### src/rtl/status_clear_arbiter.sv
// Round-robin arbiter for three status-clear requesters feeding a toggle CDC channel.
// Define STATUS_CLR_MERGE_EN to merge all concurrent requests into one transfer.
module status_clear_arbiter #(
    parameter logic [7:0] ACK_TIMEOUT = 8'd255
) (
    input  logic        SCK,
    input  logic        RST_sync,
    input  logic [2:0]  clr_req,
    input  logic [13:0] clr_mask0,
    input  logic [13:0] clr_mask1,
    input  logic [13:0] clr_mask2,
    input  logic        err_clr,
    input  logic        status_clr_ack_tgl_hf,
    output logic [2:0]  clr_done,
    output logic        busy,
    output logic        timeout_err,
    output logic        status_clr_req_tgl_sck,
    output logic [7:0]  status_clr_lo_sck,
    output logic [5:0]  status_clr_hi_sck
);

    typedef enum logic [2:0] {
        IDLE,
        LATCH,
        SEND,
        WAIT_ACK,
        DONE
    } state_t;

    state_t      state;
    state_t      state_n;
    logic        ack_meta;
    logic        ack_s;
    logic [7:0]  cnt;
    logic [1:0]  last_winner;
    logic [1:0]  win_q;
    logic [1:0]  win_idx;
    logic [2:0]  win_oh;
    logic [2:0]  grant_set;
    logic [2:0]  grant_q;
    logic [13:0] mask_sel;
    logic [13:0] mask_q;
    logic        match;
    logic        timeout_evt;

    always_ff @(posedge SCK or posedge RST_sync) begin
        if (RST_sync) begin
            ack_meta <= 1'b0;
            ack_s    <= 1'b0;
        end else begin
            ack_meta <= status_clr_ack_tgl_hf;
            ack_s    <= ack_meta;
        end
    end

    // Search order starts at the requester after the previous winner.
    always_comb begin
        win_oh = 3'b000;
        unique case (last_winner)
            2'd0: begin
                if (clr_req[1])      win_oh = 3'b010;
                else if (clr_req[2]) win_oh = 3'b100;
                else if (clr_req[0]) win_oh = 3'b001;
            end
            2'd1: begin
                if (clr_req[2])      win_oh = 3'b100;
                else if (clr_req[0]) win_oh = 3'b001;
                else if (clr_req[1]) win_oh = 3'b010;
            end
            default: begin
                if (clr_req[0])      win_oh = 3'b001;
                else if (clr_req[1]) win_oh = 3'b010;
                else if (clr_req[2]) win_oh = 3'b100;
            end
        endcase
    end

    assign win_idx = win_oh[2] ? 2'd2 : (win_oh[1] ? 2'd1 : 2'd0);

`ifdef STATUS_CLR_MERGE_EN
    assign grant_set = clr_req;
`else
    assign grant_set = win_oh;
`endif

    assign mask_sel = ({14{grant_set[0]}} & clr_mask0)
                    | ({14{grant_set[1]}} & clr_mask1)
                    | ({14{grant_set[2]}} & clr_mask2);

    assign match       = (ack_s == status_clr_req_tgl_sck);
    assign timeout_evt = (state == WAIT_ACK) && !match && (cnt == ACK_TIMEOUT);

    always_ff @(posedge SCK or posedge RST_sync) begin
        if (RST_sync) state <= IDLE;
        else          state <= state_n;
    end

    always_comb begin
        state_n = state;
        unique case (state)
            IDLE:     if (|clr_req) state_n = LATCH;
            LATCH:    state_n = (mask_q != 14'd0) ? SEND : DONE;
            SEND:     state_n = WAIT_ACK;
            WAIT_ACK: if (match) state_n = DONE;
            DONE:     state_n = IDLE;
            default:  state_n = IDLE;
        endcase
    end

    // The mask is captured at grant so it is stable a cycle before the toggle.
    always_ff @(posedge SCK or posedge RST_sync) begin
        if (RST_sync) begin
            grant_q                <= 3'b000;
            win_q                  <= 2'd0;
            mask_q                 <= 14'd0;
            status_clr_req_tgl_sck <= 1'b0;
            cnt                    <= 8'd0;
            last_winner            <= 2'd2;
            timeout_err            <= 1'b0;
        end else begin
            if (state == IDLE && |clr_req) begin
                grant_q <= grant_set;
                win_q   <= win_idx;
                mask_q  <= mask_sel;
            end
            if (state == LATCH && state_n == SEND)
                status_clr_req_tgl_sck <= ~status_clr_req_tgl_sck;
            if (state == SEND)
                cnt <= 8'd0;
            else if (state == WAIT_ACK && !match && cnt != ACK_TIMEOUT)
                cnt <= cnt + 8'd1;
            if (state == DONE)
                last_winner <= win_q;
            if (timeout_evt)
                timeout_err <= 1'b1;
            else if (err_clr)
                timeout_err <= 1'b0;
        end
    end

    assign status_clr_lo_sck = mask_q[7:0];
    assign status_clr_hi_sck = mask_q[13:8];
    assign clr_done          = (state == DONE) ? grant_q : 3'b000;
    assign busy              = (state != IDLE);

endmodule

### config.mk
export PLATFORM = ihp-sg13g2
export DESIGN_NAME = status_clear_arbiter
export DESIGN_NICKNAME = d
export VERILOG_FILES = /design/src/rtl/status_clear_arbiter.sv
export SDC_FILE = /design/constraint.sdc
export NUM_CORES = 1
export LEC_CHECK = 0
export BUFFER_PORTS_ARGS = -buffer_cell sg13g2_buf_4
export CAP_MARGIN = 30
export CORE_MARGIN = 24
export CORE_UTILIZATION = 51
export DETAILED_ROUTE_END_ITERATION = 16
export GPL_TIMING_DRIVEN = 0
export PLACE_DENSITY = 0.81
export SLEW_MARGIN = 25
export SYNTH_ARGS = -nofsm -noshare
export SYNTH_HDL_FRONTEND = slang
export SYNTH_SLANG_ARGS = --single-unit
export TNS_END_PERCENT = 100
### constraint.sdc
create_clock -name SCK -period 1.2 [get_ports SCK]
set_input_delay 0.12 -clock SCK [delete_from_list [all_inputs] [get_ports SCK]]
set_output_delay 0.12 -clock SCK [all_outputs]
set_load 0.05 [all_outputs]
### ihp-sg13g2_excerpts/config.mk
# Some lines of ihp-sg13g2/config.mk
# The design's config.mk overrides what is set with ?=.
export DONT_USE_CELLS += \
sg13g2_lgcp_1 \
sg13g2_sighold \
sg13g2_slgcp_1 \
sg13g2_dfrbp_2
export CORE_MARGIN ?= 17.5
export PLACE_DENSITY ?= 0.65
export MIN_ROUTING_LAYER    ?= Metal2
export MAX_ROUTING_LAYER    ?= Metal5
### ihp-sg13g2_excerpts/tech.lef
# Some lines of ihp-sg13g2/lef/sg13g2_tech.lef
LAYER Metal2
  TYPE ROUTING ;
  DIRECTION VERTICAL ;
  PITCH 0.48 ;
  WIDTH 0.20 ;
END Metal2
LAYER Metal3
  TYPE ROUTING ;
  DIRECTION HORIZONTAL ;
  PITCH 0.42 ;
  WIDTH 0.20 ;
END Metal3
LAYER Metal4
  TYPE ROUTING ;
  DIRECTION VERTICAL ;
  PITCH 0.48 ;
  WIDTH 0.20 ;
END Metal4
LAYER Metal5
  TYPE ROUTING ;
  DIRECTION HORIZONTAL ;
  PITCH 0.42 ;
  WIDTH 0.20 ;
END Metal5
# Some lines of ihp-sg13g2/lef/sg13g2_stdcell.lef
SITE CoreSite
  CLASS CORE ;
  SIZE 0.48 BY 3.78 ;
END CoreSite
### ihp-sg13g2_excerpts/setRC.tcl
# Some lines of ihp-sg13g2/setRC.tcl
# kohm/um and pF/um, for estimates until the routed wires are extracted.
set_layer_rc -layer Metal2 -resistance 2.53519E-03 -capacitance 1.69121E-04
set_layer_rc -layer Metal3 -resistance 1.54329E-03 -capacitance 1.82832E-04
set_layer_rc -layer Metal4 -resistance 6.31424E-04 -capacitance 1.66454E-04
set_layer_rc -layer Metal5 -resistance 6.84051E-04 -capacitance 8.57431E-05
set_wire_rc -signal -resistance 2.07259E-03 -capacitance 1.73072E-04
set_wire_rc -clock -resistance 2.48603E-03 -capacitance 1.44812E-04
### ihp-sg13g2_excerpts/cells.lib
/* Excerpt of the cell library that the flow read, with its values unchanged. Cells: for some kinds
   of gate, the type with the most total area after synthesis of the first run. It also covers part
   of the worst setup path after layout of the first run. Some of that path's arcs have their delay
   table, with only the index points near the path's slews and loads. Where several tables fit an
   arc's edges, the slowest sets its delay; tables that set no delay on this path are left out.
   Further tables are examples, with their first few index points only. Everything else is left out.
   */
/* ihp-sg13g2/lib/sg13g2_stdcell_typ_1p20V_25C.lib */
library (sg13g2_stdcell_typ_1p20V_25C) {
  delay_model : table_lookup;
  capacitive_load_unit (1,pf);
  leakage_power_unit : "1pW";
  time_unit : "1ns";
  voltage_unit : "1V";
  nom_temperature : 25;
  nom_voltage : 1.2;
  operating_conditions (sg13g2_stdcell_typ_1p20V_25C) {
    process : 1;
    temperature : 25;
    voltage : 1.2;
  }
  lu_table_template (TIMING_DELAY_7x7ds1) {
    variable_1 : input_net_transition;
    variable_2 : total_output_net_capacitance;
  }
  power_lut_template (passive_POWER_7x1ds1) {
    variable_1 : input_transition_time;
  }
  cell (sg13g2_a22oi_1) {
    area : 10.8486;
    cell_leakage_power : 138.865;
    pin (Y) {
      direction : "output";
      function : "!((A1*A2)+(B1*B2))";
      max_capacitance : 0.3;
      timing () {
        related_pin : "B2";
        timing_sense : negative_unate;
        timing_type : combinational;
        when : "(A1 * !A2)";
        cell_fall (TIMING_DELAY_7x7ds1) {
          index_1 ("0.0186, 0.0966");
          index_2 ("0.001, 0.0234");
          values ( \
            "0.0346027, 0.128508", \
            "0.0598503, 0.170419" \
          );
        }
      }
    }
    pin (A1) {
      direction : "input";
      capacitance : 0.00310361;
    }
    pin (A2) {
      direction : "input";
      capacitance : 0.00309569;
    }
    pin (B1) {
      direction : "input";
      capacitance : 0.00303787;
    }
    pin (B2) {
      direction : "input";
      capacitance : 0.00301539;
    }
  }
  cell (sg13g2_and2_1) {
    area : 9.072;
    cell_leakage_power : 137.61;
    pin (X) {
      direction : "output";
      function : "(A*B)";
      max_capacitance : 0.3;
    }
    pin (A) {
      direction : "input";
      capacitance : 0.00254256;
    }
    pin (B) {
      direction : "input";
      capacitance : 0.00253612;
    }
  }
  cell (sg13g2_buf_2) {
    area : 9.072;
    pin (X) {
      direction : "output";
      function : "A";
      max_capacitance : 0.6;
      timing () {
        related_pin : "A";
        timing_sense : positive_unate;
        timing_type : combinational;
        cell_fall (TIMING_DELAY_7x7ds1) {
          index_1 ("0.0186, 0.0966");
          index_2 ("0.001, 0.0468");
          values ( \
            "0.0610477, 0.122568", \
            "0.0973287, 0.160149" \
          );
        }
      }
    }
    pin (A) {
      direction : "input";
      capacitance : 0.00261926;
    }
  }
  cell (sg13g2_dfrbpq_1) {
    area : 48.9888;
    cell_leakage_power : 510.516;
    pin (Q) {
      direction : "output";
      function : "IQ";
      max_capacitance : 0.3;
      timing () {
        related_pin : "CLK";
        timing_sense : non_unate;
        timing_type : rising_edge;
        cell_fall (TIMING_DELAY_7x7ds1) {
          index_1 ("0.0186, 0.0966");
          index_2 ("0.001, 0.0234, 0.039");
          values ( \
            "0.154285, 0.209118, 0.243731", \
            "0.191894, 0.246853, 0.281603" \
          );
        }
      }
    }
    pin (CLK) {
      direction : "input";
      capacitance : 0.00276968;
      internal_power () {
        rise_power (passive_POWER_7x1ds1) {
          index_1 ("0.0186, 0.0966, 0.174");
          values ( \
            "0.0110468, 0.0106605, 0.0106869" \
          );
        }
      }
    }
    pin (D) {
      direction : "input";
      capacitance : 0.00141962;
    }
    pin (RESET_B) {
      direction : "input";
      capacitance : 0.00508666;
    }
    ff (IQ,IQN) {
      clear : "RESET_B'";
      clocked_on : "CLK";
      next_state : "D";
    }
  }
  cell (sg13g2_inv_1) {
    area : 5.4432;
    cell_leakage_power : 63.0032;
    pin (Y) {
      direction : "output";
      function : "!(A)";
      max_capacitance : 0.3;
    }
    pin (A) {
      direction : "input";
      capacitance : 0.00286745;
    }
  }
  cell (sg13g2_mux2_1) {
    area : 18.144;
    cell_leakage_power : 246.339;
    pin (X) {
      direction : "output";
      function : "(!S*A0)+(S*A1)";
      max_capacitance : 0.3;
    }
    pin (A0) {
      direction : "input";
      capacitance : 0.00278055;
    }
    pin (A1) {
      direction : "input";
      capacitance : 0.00288461;
    }
    pin (S) {
      direction : "input";
      capacitance : 0.00505031;
    }
  }
  cell (sg13g2_or4_1) {
    area : 14.5152;
    pin (X) {
      direction : "output";
      function : "(A+B+C+D)";
      max_capacitance : 0.3;
      timing () {
        related_pin : "A";
        timing_sense : positive_unate;
        timing_type : combinational;
        cell_fall (TIMING_DELAY_7x7ds1) {
          index_1 ("0.0186, 0.0966, 0.174");
          index_2 ("0.001, 0.0234");
          values ( \
            "0.186325, 0.273292", \
            "0.21251, 0.299456", \
            "0.231399, 0.318971" \
          );
        }
      }
    }
    pin (A) {
      direction : "input";
      capacitance : 0.00258785;
    }
    pin (B) {
      direction : "input";
      capacitance : 0.00249715;
    }
    pin (C) {
      direction : "input";
      capacitance : 0.00246439;
    }
    pin (D) {
      direction : "input";
      capacitance : 0.00238229;
    }
  }
}
=== Cells and area after synthesis of the first run, for the excerpt's cell types ===
{| class="wikitable"
|+ Instances and area
! cell type !! count !! area (um^2)
|-
| dfrbpq_1 || 34 || 1665.6
|-
| a22oi_1 || 28 || 303.8
|-
| and2_1 || 23 || 208.7
|-
| inv_1 || 20 || 108.9
|-
| mux2_1 || 4 || 72.6
|-
| buf_2 || 5 || 45.4
|-
| or4_1 || 1 || 14.5
|-
| types not in the excerpt (24) || 88 || 910.8
|-
| total || 203 || 3330.2
|}

=== Cell delays on the worst setup path of the routed design of the first run ===
With extracted wires. A load is pins plus wire; the timer also models wire resistance, so a delay can differ from the table's value at that load.

* Path type: reg2reg
* Launch clock arrival: 0.2118 ns

{| class="wikitable"
|+ Arcs
! cell type !! arc !! transitions !! wire delay to the input (ns) !! input transition (ns) !! fanout !! load (pF) !! cell delay (ns)
|-
| dfrbpq_1 || CLK to Q || rise to fall || 0.0000 || 0.0405 || 7 || 0.0295 || 0.2329
|-
| or4_1 || A to X || fall to fall || 0.0004 || 0.0959 || 1 || 0.0045 || 0.2260
|-
| buf_2 || A to X || fall to fall || 0.0000 || 0.0462 || 6 || 0.0400 || 0.1262
|-
| buf_8 || A to X || fall to fall || 0.0005 || 0.0736 || 3 || 0.0187 || 0.0956
|-
| buf_1 || A to X || fall to fall || 0.0001 || 0.0242 || 8 || 0.0463 || 0.1608
|-
| a21oi_1 || B1 to Y || fall to rise || 0.0010 || 0.1476 || 1 || 0.0036 || 0.1003
|-
| a22oi_1 || B2 to Y || rise to fall || 0.0000 || 0.0768 || 1 || 0.0024 || 0.0599
|}

* Arrival: 1.2156 ns
* Required time: 1.2882 ns
* Setup slack: 0.0726 ns

==> impl_metrics.yaml, run 1 <==
drt:
  wl_metal4_um: 223
  wl_metal3_um: 3730
  wl_metal2_um: 4370
  drc: 0
  drt_iter0_markers: 67
  viasPerCell: 5.99
  drt-pass1-iter-count: 4
  routed_wirelength_um: 8320
  postRouteAntennaNets: 0
  via_count: 1803
  wl_per_cell_um: 27.6
power:
  power_frac_comb: 0.401
  peakVddDrop_mv: 10.6
  p_seq_frac: 0.483
  p_per_area_nw_per_um2: 1050
  p_int_mw: 3.19
  p_leak_nw: 126
  swShare: 0.337
  switchingPower_mw: 1.62
  power_frac_clock: 0.116
worst_setup_path:
  critPathRequiredTime_ns: 1.29
  worstPathArrival_ns: 1.22
  crit_end: "mask_q[0]"
  crit_path_max_fanout: 8
  rr_worst_depth: 6
  crit_path_top_delay_cell: "dfrbpq_1"
  path_class: "reg -> reg"
  r2r_start: "state[2]"
  cp-end-kind: "flip-flop"
  crit_path_start: "state[2]"
  cp_cell_sequence: "or4_1 -> buf_2 -> buf_8 -> buf_1 -> a21oi_1 -> a22oi_1"
  slowest_delay_ns: 0.23
  reg2reg_to: "mask_q[0]"
  r2r_slack_ns: 0.07
  start_kind: "flip-flop"
floorplan:
  start_util: 0.546
  fp.dieW_um: 129
  die_area_um2: 16600
  n_tap_cell: 0
  coreArea_um2: 6100
  rows: 20
  io_pins: 69
  fp.dieH_um: 129
job:
  max_cap_violations: 0
outcome:
  outcome: "completed"
clocking:
  postCtsSetupBuffers: 0
  clk_pin_slew_ns: 0.04
  cts.sinks: 34
  clkLatencyLatePin_ns: 0.21
  h-tree-depth: 3
  cts_tree: "built"
  clk_path_buf_depth: 2
  cts_root_buf: "buf_4"
  numCtsBuffers: 9
logic_synthesis:
  ys_seq_area_frac: 0.500
  synth.distinct_cells: 31
  syn_nets: 252
  synth-warning-count: 1
  synth-seq-cells: 34
  synth_cells: 203
  syn-cell-area_um2: 3330
  synth.avg_cell_area_um2: 16.4
  synth_flop_cell: "dfrbpq_1"
global_route:
  antenna_found_initial: 0
  grt_max_degree: 9
  grt-ovfl-total: 0
  grt_usage: 0.0709
  grt_pass1_vias: 1894
  grt_first_pass_wirelength_um: 12600
sta:
  setup_ws_ns: 0.0726
  final.min_clock_period_ns: 1.13
  skew_ns: 0.00338
  drv_fanout: 0
  drv_slew: 0
  worstMarginPinSlew_ns: 0.251
  slew_headroom: 0.900
  finalHoldViolations: 0
  setup_viol_count_final: 0
  max_freq_mhz: 887
  rsz0062_at_grt: "false"
  finalCritPeriodShare: 0.940
finish:
  drive_above_1_share: 0.309
  diodes: 0
  final_common_cell: "buf_4"
  stdcell_count: 301
  final_cell_mix: "buf_4, dfrbpq_1, a22oi_1, inv_1, and2_1"
  area_growth_pct: 38.0
  utilization: 0.754
  fin_nets: 346
placement:
  place_hpwl_um: 6820
  numPortBuffers: 67
  gp_congestion: 0.584
  dp_slack_ns: -0.0610
  dp.cells: 285
worst_hold_path:
  hold_path_startpoint: "clr_mask0[10]"
  hold_path.class: "in -> reg"
-- critical path: cells and delay by family (launching register included) --
kind,cells,cell delay (ns)
buf+inv,3,0.39
flops,1,0.23
simple gates,1,0.23
compound gates,2,0.16
-- kinds of logic (layout without fill, tap and decap cells) --
group                  count (synthesis)  count (layout)  share of synthesized area
AND/OR/NAND/NOR                       70              70                      0.198
XOR/XNOR                               2               2                    0.00872
flip-flops                            34              34                      0.500
multiplexers                           4               4                     0.0218
AO/OA/AOI/OAI                         60              60                      0.189
buffers and inverters                 33             131                     0.0828
-- per-layer routing --
layer | GRT usage | part of all wire | vias to the layer above
Metal1 | - | - | 930
Metal2 | 0.175 | 0.53 | 837
Metal4 | 0 | 0.027 | 0
Metal3 | 0.115 | 0.45 | 36
Metal5 | 0 | 0 | -
-- power by group through the flow --
stage	registers, mW	clock network (mW)	logic [mW]
final	2.33	0.558	1.93
after global routing	2.37	0.615	2.08
after CTS	2.32	0.571	1.93
after detailed placement	2.34	0	1.92
after global placement	2.33	0	1.83
after floorplan	2.67	0	0.831
-- final cells by class --
| type | count | area, um^2 |
|---|---|---|
| Fill cell | 295 | 1500 |
| Buffer | 13 | 167 |
| Sequential cell | 34 | 1670 |
| Clock inverter | 6 | 32.7 |
| Inverter | 20 | 109 |
| Multi-Input combinational cell | 136 | 1390 |
| Clock buffer | 9 | 131 |
| Timing Repair Buffer | 83 | 1100 |
-- cells in the mapped netlist, types with 5 or more instances --
library cell | n | area, um^2
nand2b_1 | 5 | 45.4
nand2_1 | 6 | 43.5
dfrbpq_1 | 34 | 1670
a22oi_1 | 28 | 304
nor2_1 | 9 | 65.3
a21oi_1 | 20 | 181
inv_1 | 20 | 109
buf_2 | 5 | 45.4
a21o_1 | 5 | 63.5
and2_1 | 23 | 209
-- timing repair --
| action | 4_1_cts | 5_1_grt |
|---|---|---|
| hold endpoints to repair | 1 | 0 |
| endpoints found under the setup margin | 0 | 9 |
| hold buffers | 1 | 0 |
| resized for setup | 0 | 3 |
-- flip-flops by register name, indices dropped and copies added, names as in the netlist, 2 cells and up --
register and count:
last_winner 2, cnt 8, mask_q 14, state 3, win_q 2
-- worst min path at each step --
stage / end / slack (ns) / cells after the start
3_3_place_gp: ack_s / 0.19 / 0
2_1_floorplan: ack_meta / 0.15 / 0
4_1_cts: mask_q[0] / 0.1 / 3
3_5_place_dp: ack_s / 0.19 / 0
6_report: mask_q[10] / 0.11 / 3
5_1_grt: mask_q[12] / 0.09 / 3
-- per-stage QoR --
stage	TNS, ns	cell area (um^2)	hold slack [ns]	power (mW)
global route	0	4600	0.0935	5.06
CTS	0	4590	0.0985	4.82
detailed placement	-0.384	4410	0.192	4.26
global placement	-0.400	4300	0.186	4.16
finish	0	4600	0.109	4.82
floorplan	0	3330	0.152	3.50
Note: power is estimated with default switching activity, not from simulation.
==> inputs of run 2 (changes only) <==
- ABC_AREA: default -> 1
- CORE_MARGIN: 24 -> 20
- PLACE_DENSITY: 0.81 -> 0.82
==> run 2 against run 1 <==
  * Non-clock buffer count up 1
  * Largest power group unchanged
  * Core utilization is 1.7 points higher
  * Register-to-register slack hardly changed
  * Clock power up 2%
  * Critical endpoint is now cnt[5]
  * Highest routed layer unchanged
  * Fmax is 0.74% higher
  * First-iteration DRC count rose by 42%
  * Sequential share of layout area is 0.053 points lower
  * Sequential power hardly changed
  * Critical path depth increased by 1
  * Synthesized area is 3.4% lower
==> impl_metrics.yaml, run 2 <==
outcome:
  outcome: "completed"
worst_hold_path:
  hold_depth: 2
  hold_path.class: "in -> reg"
  holdPathEnd: "timeout_err"
  hold_path_startpoint: "err_clr"
sta:
  final.min_clock_period_ns: 1.12
  worst_hold_slack_ns: 0.0458
  drv_slew: 0
  slew_headroom: 0.896
  finalCritPeriodShare: 0.933
  drv_fanout: 0
  skew_ns: 0.00333
  setup_viol_count_final: 0
  finalHoldViolations: 0
  worstMarginPinSlew_ns: 0.261
  max_freq_mhz: 894
floorplan:
  coreArea_um2: 5990
  n_tap_cell: 0
  fp.dieW_um: 119
  io_pins: 69
  die_area_um2: 14300
  start_util: 0.538
  rows: 20
  fp.dieH_um: 119
worst_setup_path:
  cp.depth: 7
  path_class: "reg -> reg"
  worstPathArrival_ns: 1.22
  critPathRequiredTime_ns: 1.30
  reg2reg_to: "cnt[5]"
  rr_worst_depth: 7
  slowest_delay_ns: 0.23
  start_kind: "flip-flop"
  r2r_start: "cnt[0]"
  path_buf_inv: 1
  crit_top_cell: "nand3_1"
  r2r_slack_ns: 0.08
  crit_path_max_fanout: 7
  cp_cell_sequence: "nand3_1 -> nor3_2 -> nand4_1 -> buf_4 -> nand2_2 -> nand3_1 -> nand2_1"
  crit_path_top_delay_cell: "dfrbpq_1"
  crit_family: "simple AND/OR/NAND/NOR gates"
  cp-end-kind: "flip-flop"
logic_synthesis:
  synth_top_cells_by_area: "dfrbpq_1, a22oi_1, inv_1, nand2_1, a21oi_1"
  post-synth-top-count-cell: "dfrbpq_1"
  ys_seq_area_frac: 0.518
  synth_top_area_cell: "dfrbpq_1"
  synth.top_cell.area_share: 0.518
  syn_nets: 254
  synth-seq-cells: 34
  syn-cell-area_um2: 3220
  synth-warning-count: 1
  yosys-top-cells-count: "dfrbpq_1, inv_1, a22oi_1, nand2_1, a21oi_1"
  synth.distinct_cells: 23
  synth.avg_cell_area_um2: 15.7
  synth_cells: 205
  synth_flop_cell: "dfrbpq_1"
clocking:
  numCtsBuffers: 9
  cts.sinks: 34
  h-tree-depth: 3
  clk_pin_slew_ns: 0.04
  cts_root_buf: "buf_4"
  cts_tree: "built"
  clkLatencyLatePin_ns: 0.22
  clk_path_buf_depth: 2
drt:
  routed_wirelength_um: 7850
  wl_per_cell_um: 25.3
  via_count: 1773
  viasPerCell: 5.72
  postRouteAntennaNets: 0
  drt-pass1-iter-count: 4
  drt_iter0_markers: 95
  drc: 0
finish:
  fin_nets: 355
  largest_reg_flops: 14
  final_common_cell: "buf_4"
  top_regs: "mask_q x14, cnt x8, state x3"
  utilization: 0.772
  area_growth_pct: 43.5
  drive_above_1_share: 0.342
  diodes: 0
  final_cell_mix: "buf_4, inv_1, dfrbpq_1, a22oi_1, nand2_1"
  top_register: "mask_q"
global_route:
  antenna_found_initial: 0
  grt_max_degree: 9
  grt_first_pass_wirelength_um: 12100
  grt_usage: 0.0784
  grt-ovfl-total: 0
  grt_pass1_vias: 1870
placement:
  gp_congestion: 0.597
  numPortBuffers: 68
  place_hpwl_um: 6280
job:
  max_cap_violations: 0
power:
  p_per_area_nw_per_um2: 1060
  peakVddDrop_mv: 9.58
  p_leak_nw: 125
-- run 2: cell count changes after synthesis, moves of 4 or more --
cell and change:
a21oi_1 -5, a22oi_1 -6, and2_1 -23, inv_1 +7, inv_2 +4, mux2_1 -4, nand2_1 +13, nand2b_1 -5
nand3_1 +11, nand4_1 +7, nor2b_1 +11, o21ai_1 +4
-- run 2: power breakdown --
| part | switching, mW | internal (mW) |
|---|---|---|
| clock | 0.278 | 0.290 |
| sequential | 0.216 | 2.11 |
| combinational | 1.17 | 0.851 |
| total | 1.66 | 3.25 |
-- run 2: layout make-up --
| cell class | count | area [um^2] |
|---|---|---|
| flip-flops and latches | 34 | 1670 |
| fillers | 255 | 1370 |
| multi-input cells | 133 | 1320 |
| repair buffers | 90 | 1190 |
| inverters | 31 | 185 |
| clock buffers | 9 | 131 |
| plain buffers | 7 | 98.0 |
| clock inverters | 6 | 32.7 |
-- run 2: layer usage --
layer	vias up	track usage	wire [um]
Metal2	792	0.189	4070
Metal1	947	-	-
Metal3	34	0.132	3610
Metal4	0	0	177
Metal5	-	0	0
-- run 2: cell families (layout without fill, tap and decap cells) --
group | count (synthesis) | after routing | synth area share
compound gates | 49 | 49 | 0.155
xor+xnor | 7 | 7 | 0.0316
buf+inv | 38 | 143 | 0.0795
flops | 34 | 34 | 0.518
simple gates | 77 | 77 | 0.216
-- run 2: worst max-delay path by stage --
stage	start	end	slack [ns]
2_1_floorplan	state[0]	mask_q[10]	-0.08
3_3_place_gp	RST_sync	last_winner[1]	-0.01
3_5_place_dp	state[0]	mask_q[13]	-0.22
4_1_cts	last_winner[1]	mask_q[10]	0.02
5_1_grt	cnt[0]	cnt[0]	-0.06
6_report	cnt[0]	cnt[5]	0.08
-- run 2: timing repair --
| item | in CTS | in global routing |
|---|---|---|
| pin swaps | 1 | 4 |
| hold buffers | 1 | 0 |
| setup buffers | 7 | 5 |
| endpoints found under the setup margin | 14 | 22 |
| resized for setup | 3 | 9 |
| endpoints found under the hold margin | 1 | 0 |
| cloned | 0 | 0 |
-- run 2: per-stage QoR --
stage	TNS, ns	power, mW	worst slack (ns)	cells	instance area (um^2)
4_1_cts	0	4.89	0.0185	308	4570
3_3_place_gp	-0.237	4.17	-0.0148	273	4240
5_1_grt	-0.141	5.17	-0.0561	310	4620
2_1_floorplan	-0.894	3.52	-0.0750	205	3250
3_5_place_dp	-1.67	4.25	-0.222	285	4330
6_report	0	4.91	0.0809	310	4620
-- run 2: worst register-to-register path, stage by stage, from the launching register on --
cell and delay, ns:
dfrbpq_1 0.23, nand3_1 0.16, nor3_2 0.15, nand4_1 0.13, buf_4 0.13, nand2_2 0.08
nand3_1 0.08, nand2_1 0.04
==> inputs of run 3 (changes only) <==
- CELL_PAD_IN_SITES_DETAIL_PLACEMENT: default -> 0
- CELL_PAD_IN_SITES_GLOBAL_PLACEMENT: default -> 1
- CORE_UTILIZATION: 51 -> 39
- CTS_CLUSTER_DIAMETER: default -> 150
- PLACE_DENSITY: 0.82 -> default
- PLACE_DENSITY_LB_ADDON: default -> 0.1
==> run 3 against run 2 <==
  * Power is 0.87% higher
  * Count of clock-buffer cells in the layout is the same
  * Clock skew grew 0.0012 ns
  * Critical path type unchanged
  * Largest power group unchanged
  * Sequential power is essentially flat
  * Largest cell class unchanged
==> impl_metrics.yaml, run 3 (synthesis results as in run 2) <==
outcome:
  outcome: "completed"
power:
  power_frac_clock: 0.117
  switchingPower_mw: 1.69
  peakVddDrop_mv: 5.91
  p_per_area_nw_per_um2: 1070
  power_frac_comb: 0.414
  p_seq_frac: 0.469
  swShare: 0.341
  p_int_mw: 3.27
  p_leak_nw: 235
  power_mw: 4.95
clocking:
  clk_pin_slew_ns: 0.04
  clk_path_buf_depth: 2
  numCtsBuffers: 9
  cts_root_buf: "buf_4"
  clkLatencyLatePin_ns: 0.23
  cts_tree: "built"
  cts.sinks: 34
  h-tree-depth: 3
placement:
  dp_slack_ns: -0.231
  numPortBuffers: 68
  dp.cells: 285
  placed_area_um2: 4330
  gp_congestion: 0.566
  place_hpwl_um: 6490
floorplan:
  die_area_um2: 17100
  n_tap_cell: 0
  fp.dieW_um: 131
  coreArea_um2: 7850
  rows: 23
  start_util: 0.410
  io_pins: 69
  fp.dieH_um: 131
global_route:
  grt-ovfl-total: 0
  grt_pass1_vias: 1859
  grt_first_pass_wirelength_um: 12500
  grt_max_degree: 9
  grt_usage: 0.0680
  antenna_found_initial: 0
sta:
  worst_hold_slack_ns: 0.0404
  finalSetupTns_ns: 0
  final.min_clock_period_ns: 1.12
  drv_fanout: 0
  finalCritPeriodShare: 0.932
  setup_ws_ns: 0.0814
  finalHoldViolations: 0
  drv_slew: 0
  max_freq_mhz: 894
  slew_headroom: 0.903
  worstMarginPinSlew_ns: 0.243
  setup_viol_count_final: 0
  skew_ns: 0.00457
  rsz0062_at_grt: "true"
worst_setup_path:
  r2r_slack_ns: 0.08
  rr_worst_depth: 7
  worstPathArrival_ns: 1.23
  path_class: "reg -> reg"
  crit_path_max_fanout: 8
  reg2reg_to: "cnt[6]"
  r2r_start: "status_clr_req_tgl_sck"
  cp-end-kind: "flip-flop"
  start_kind: "flip-flop"
  critPathRequiredTime_ns: 1.31
worst_hold_path:
  hold_path_startpoint: "err_clr"
  holdPathEnd: "timeout_err"
  hold_path.class: "in -> reg"
  hold_depth: 2
finish:
  multiInputGateArea_um2: 1300
  top_regs: "mask_q x14, cnt x8, state x3"
  top_register: "mask_q"
  fill_cells: 426
  fin_nets: 357
  fin_area_um2: 4630
  final_cell_mix: "buf_4, inv_1, dfrbpq_1, a22oi_1, nand2_1"
  diodes: 0
  area_growth_pct: 43.8
  largest_reg_flops: 14
  final_common_cell: "buf_4"
  seq_area_um2: 1670
  drive_above_1_share: 0.340
  utilization: 0.590
  stdcell_count: 312
drt:
  wl_metal4_um: 121
  viasPerCell: 5.63
  routed_wirelength_um: 8210
  wl_metal3_um: 3590
  drc: 0
  drt-pass1-iter-count: 4
  postRouteAntennaNets: 0
  wl_metal2_um: 4500
  via_count: 1756
  drt_iter0_markers: 89
  wl_per_cell_um: 26.3
job:
  max_cap_violations: 0
run 3: cell count changes in the layout (fill, tap and decap cells not counted), sizes merged:
cell	before	now
buf	105	107
run 3: power by group through the flow:
stage	clock [mW]	combinational (mW)	sequential, mW
floorplan	0	0.851	2.67
global placement	0	1.86	2.35
detailed placement	0	1.93	2.34
CTS	0.589	1.99	2.33
global route	0.638	2.22	2.36
finish	0.579	2.05	2.32
run 3: final cells by class:
cell class                 count  area share
timing repair buffer          92       0.261
multi-input combinational    133       0.281
sequential                    34       0.361
buffer                         7      0.0212
clock buffer                   9      0.0282
inverter                      31      0.0400
clock inverter                 6     0.00706
run 3: worst max path at each step:
stage,start,end,slack (ns),cells past startpoint
2_1_floorplan,state[0],mask_q[10],-0.08,8
3_3_place_gp,RST_sync,mask_q[2],-0.06,2
3_5_place_dp,state[0],mask_q[0],-0.23,9
4_1_cts,state[2],mask_q[0],0.007,9
5_1_grt,status_clr_req_tgl_sck,cnt[6],-0.009,7
6_report,status_clr_req_tgl_sck,cnt[6],0.08,7
run 3: routing by layer:
| metal | up-vias | share of wire | track usage |
|---|---|---|---|
| Metal1 | 943 | - | - |
| Metal3 | 18 | 0.44 | 0.104 |
| Metal5 | - | 0 | 0 |
| Metal4 | 0 | 0.015 | 0.00192 |
| Metal2 | 795 | 0.55 | 0.176 |
run 3: repair_timing:
action                     4_1_cts  5_1_grt
resized for setup                4        6
setup buffers                    6        5
hold buffers                     1        0
setup endpoints to repair       12       21
pin swaps                        1        4
hold endpoints to repair         1        0
cloned                           0        0
run 3: critical path, stage by stage, from the launching register on:
cell and delay (ns):
dfrbpq_1 0.21, xnor2_1 0.13, nor4_2 0.15, buf_2 0.13
buf_2 0.13, nor2b_1 0.12, nand3_1 0.09, nand2_1 0.05
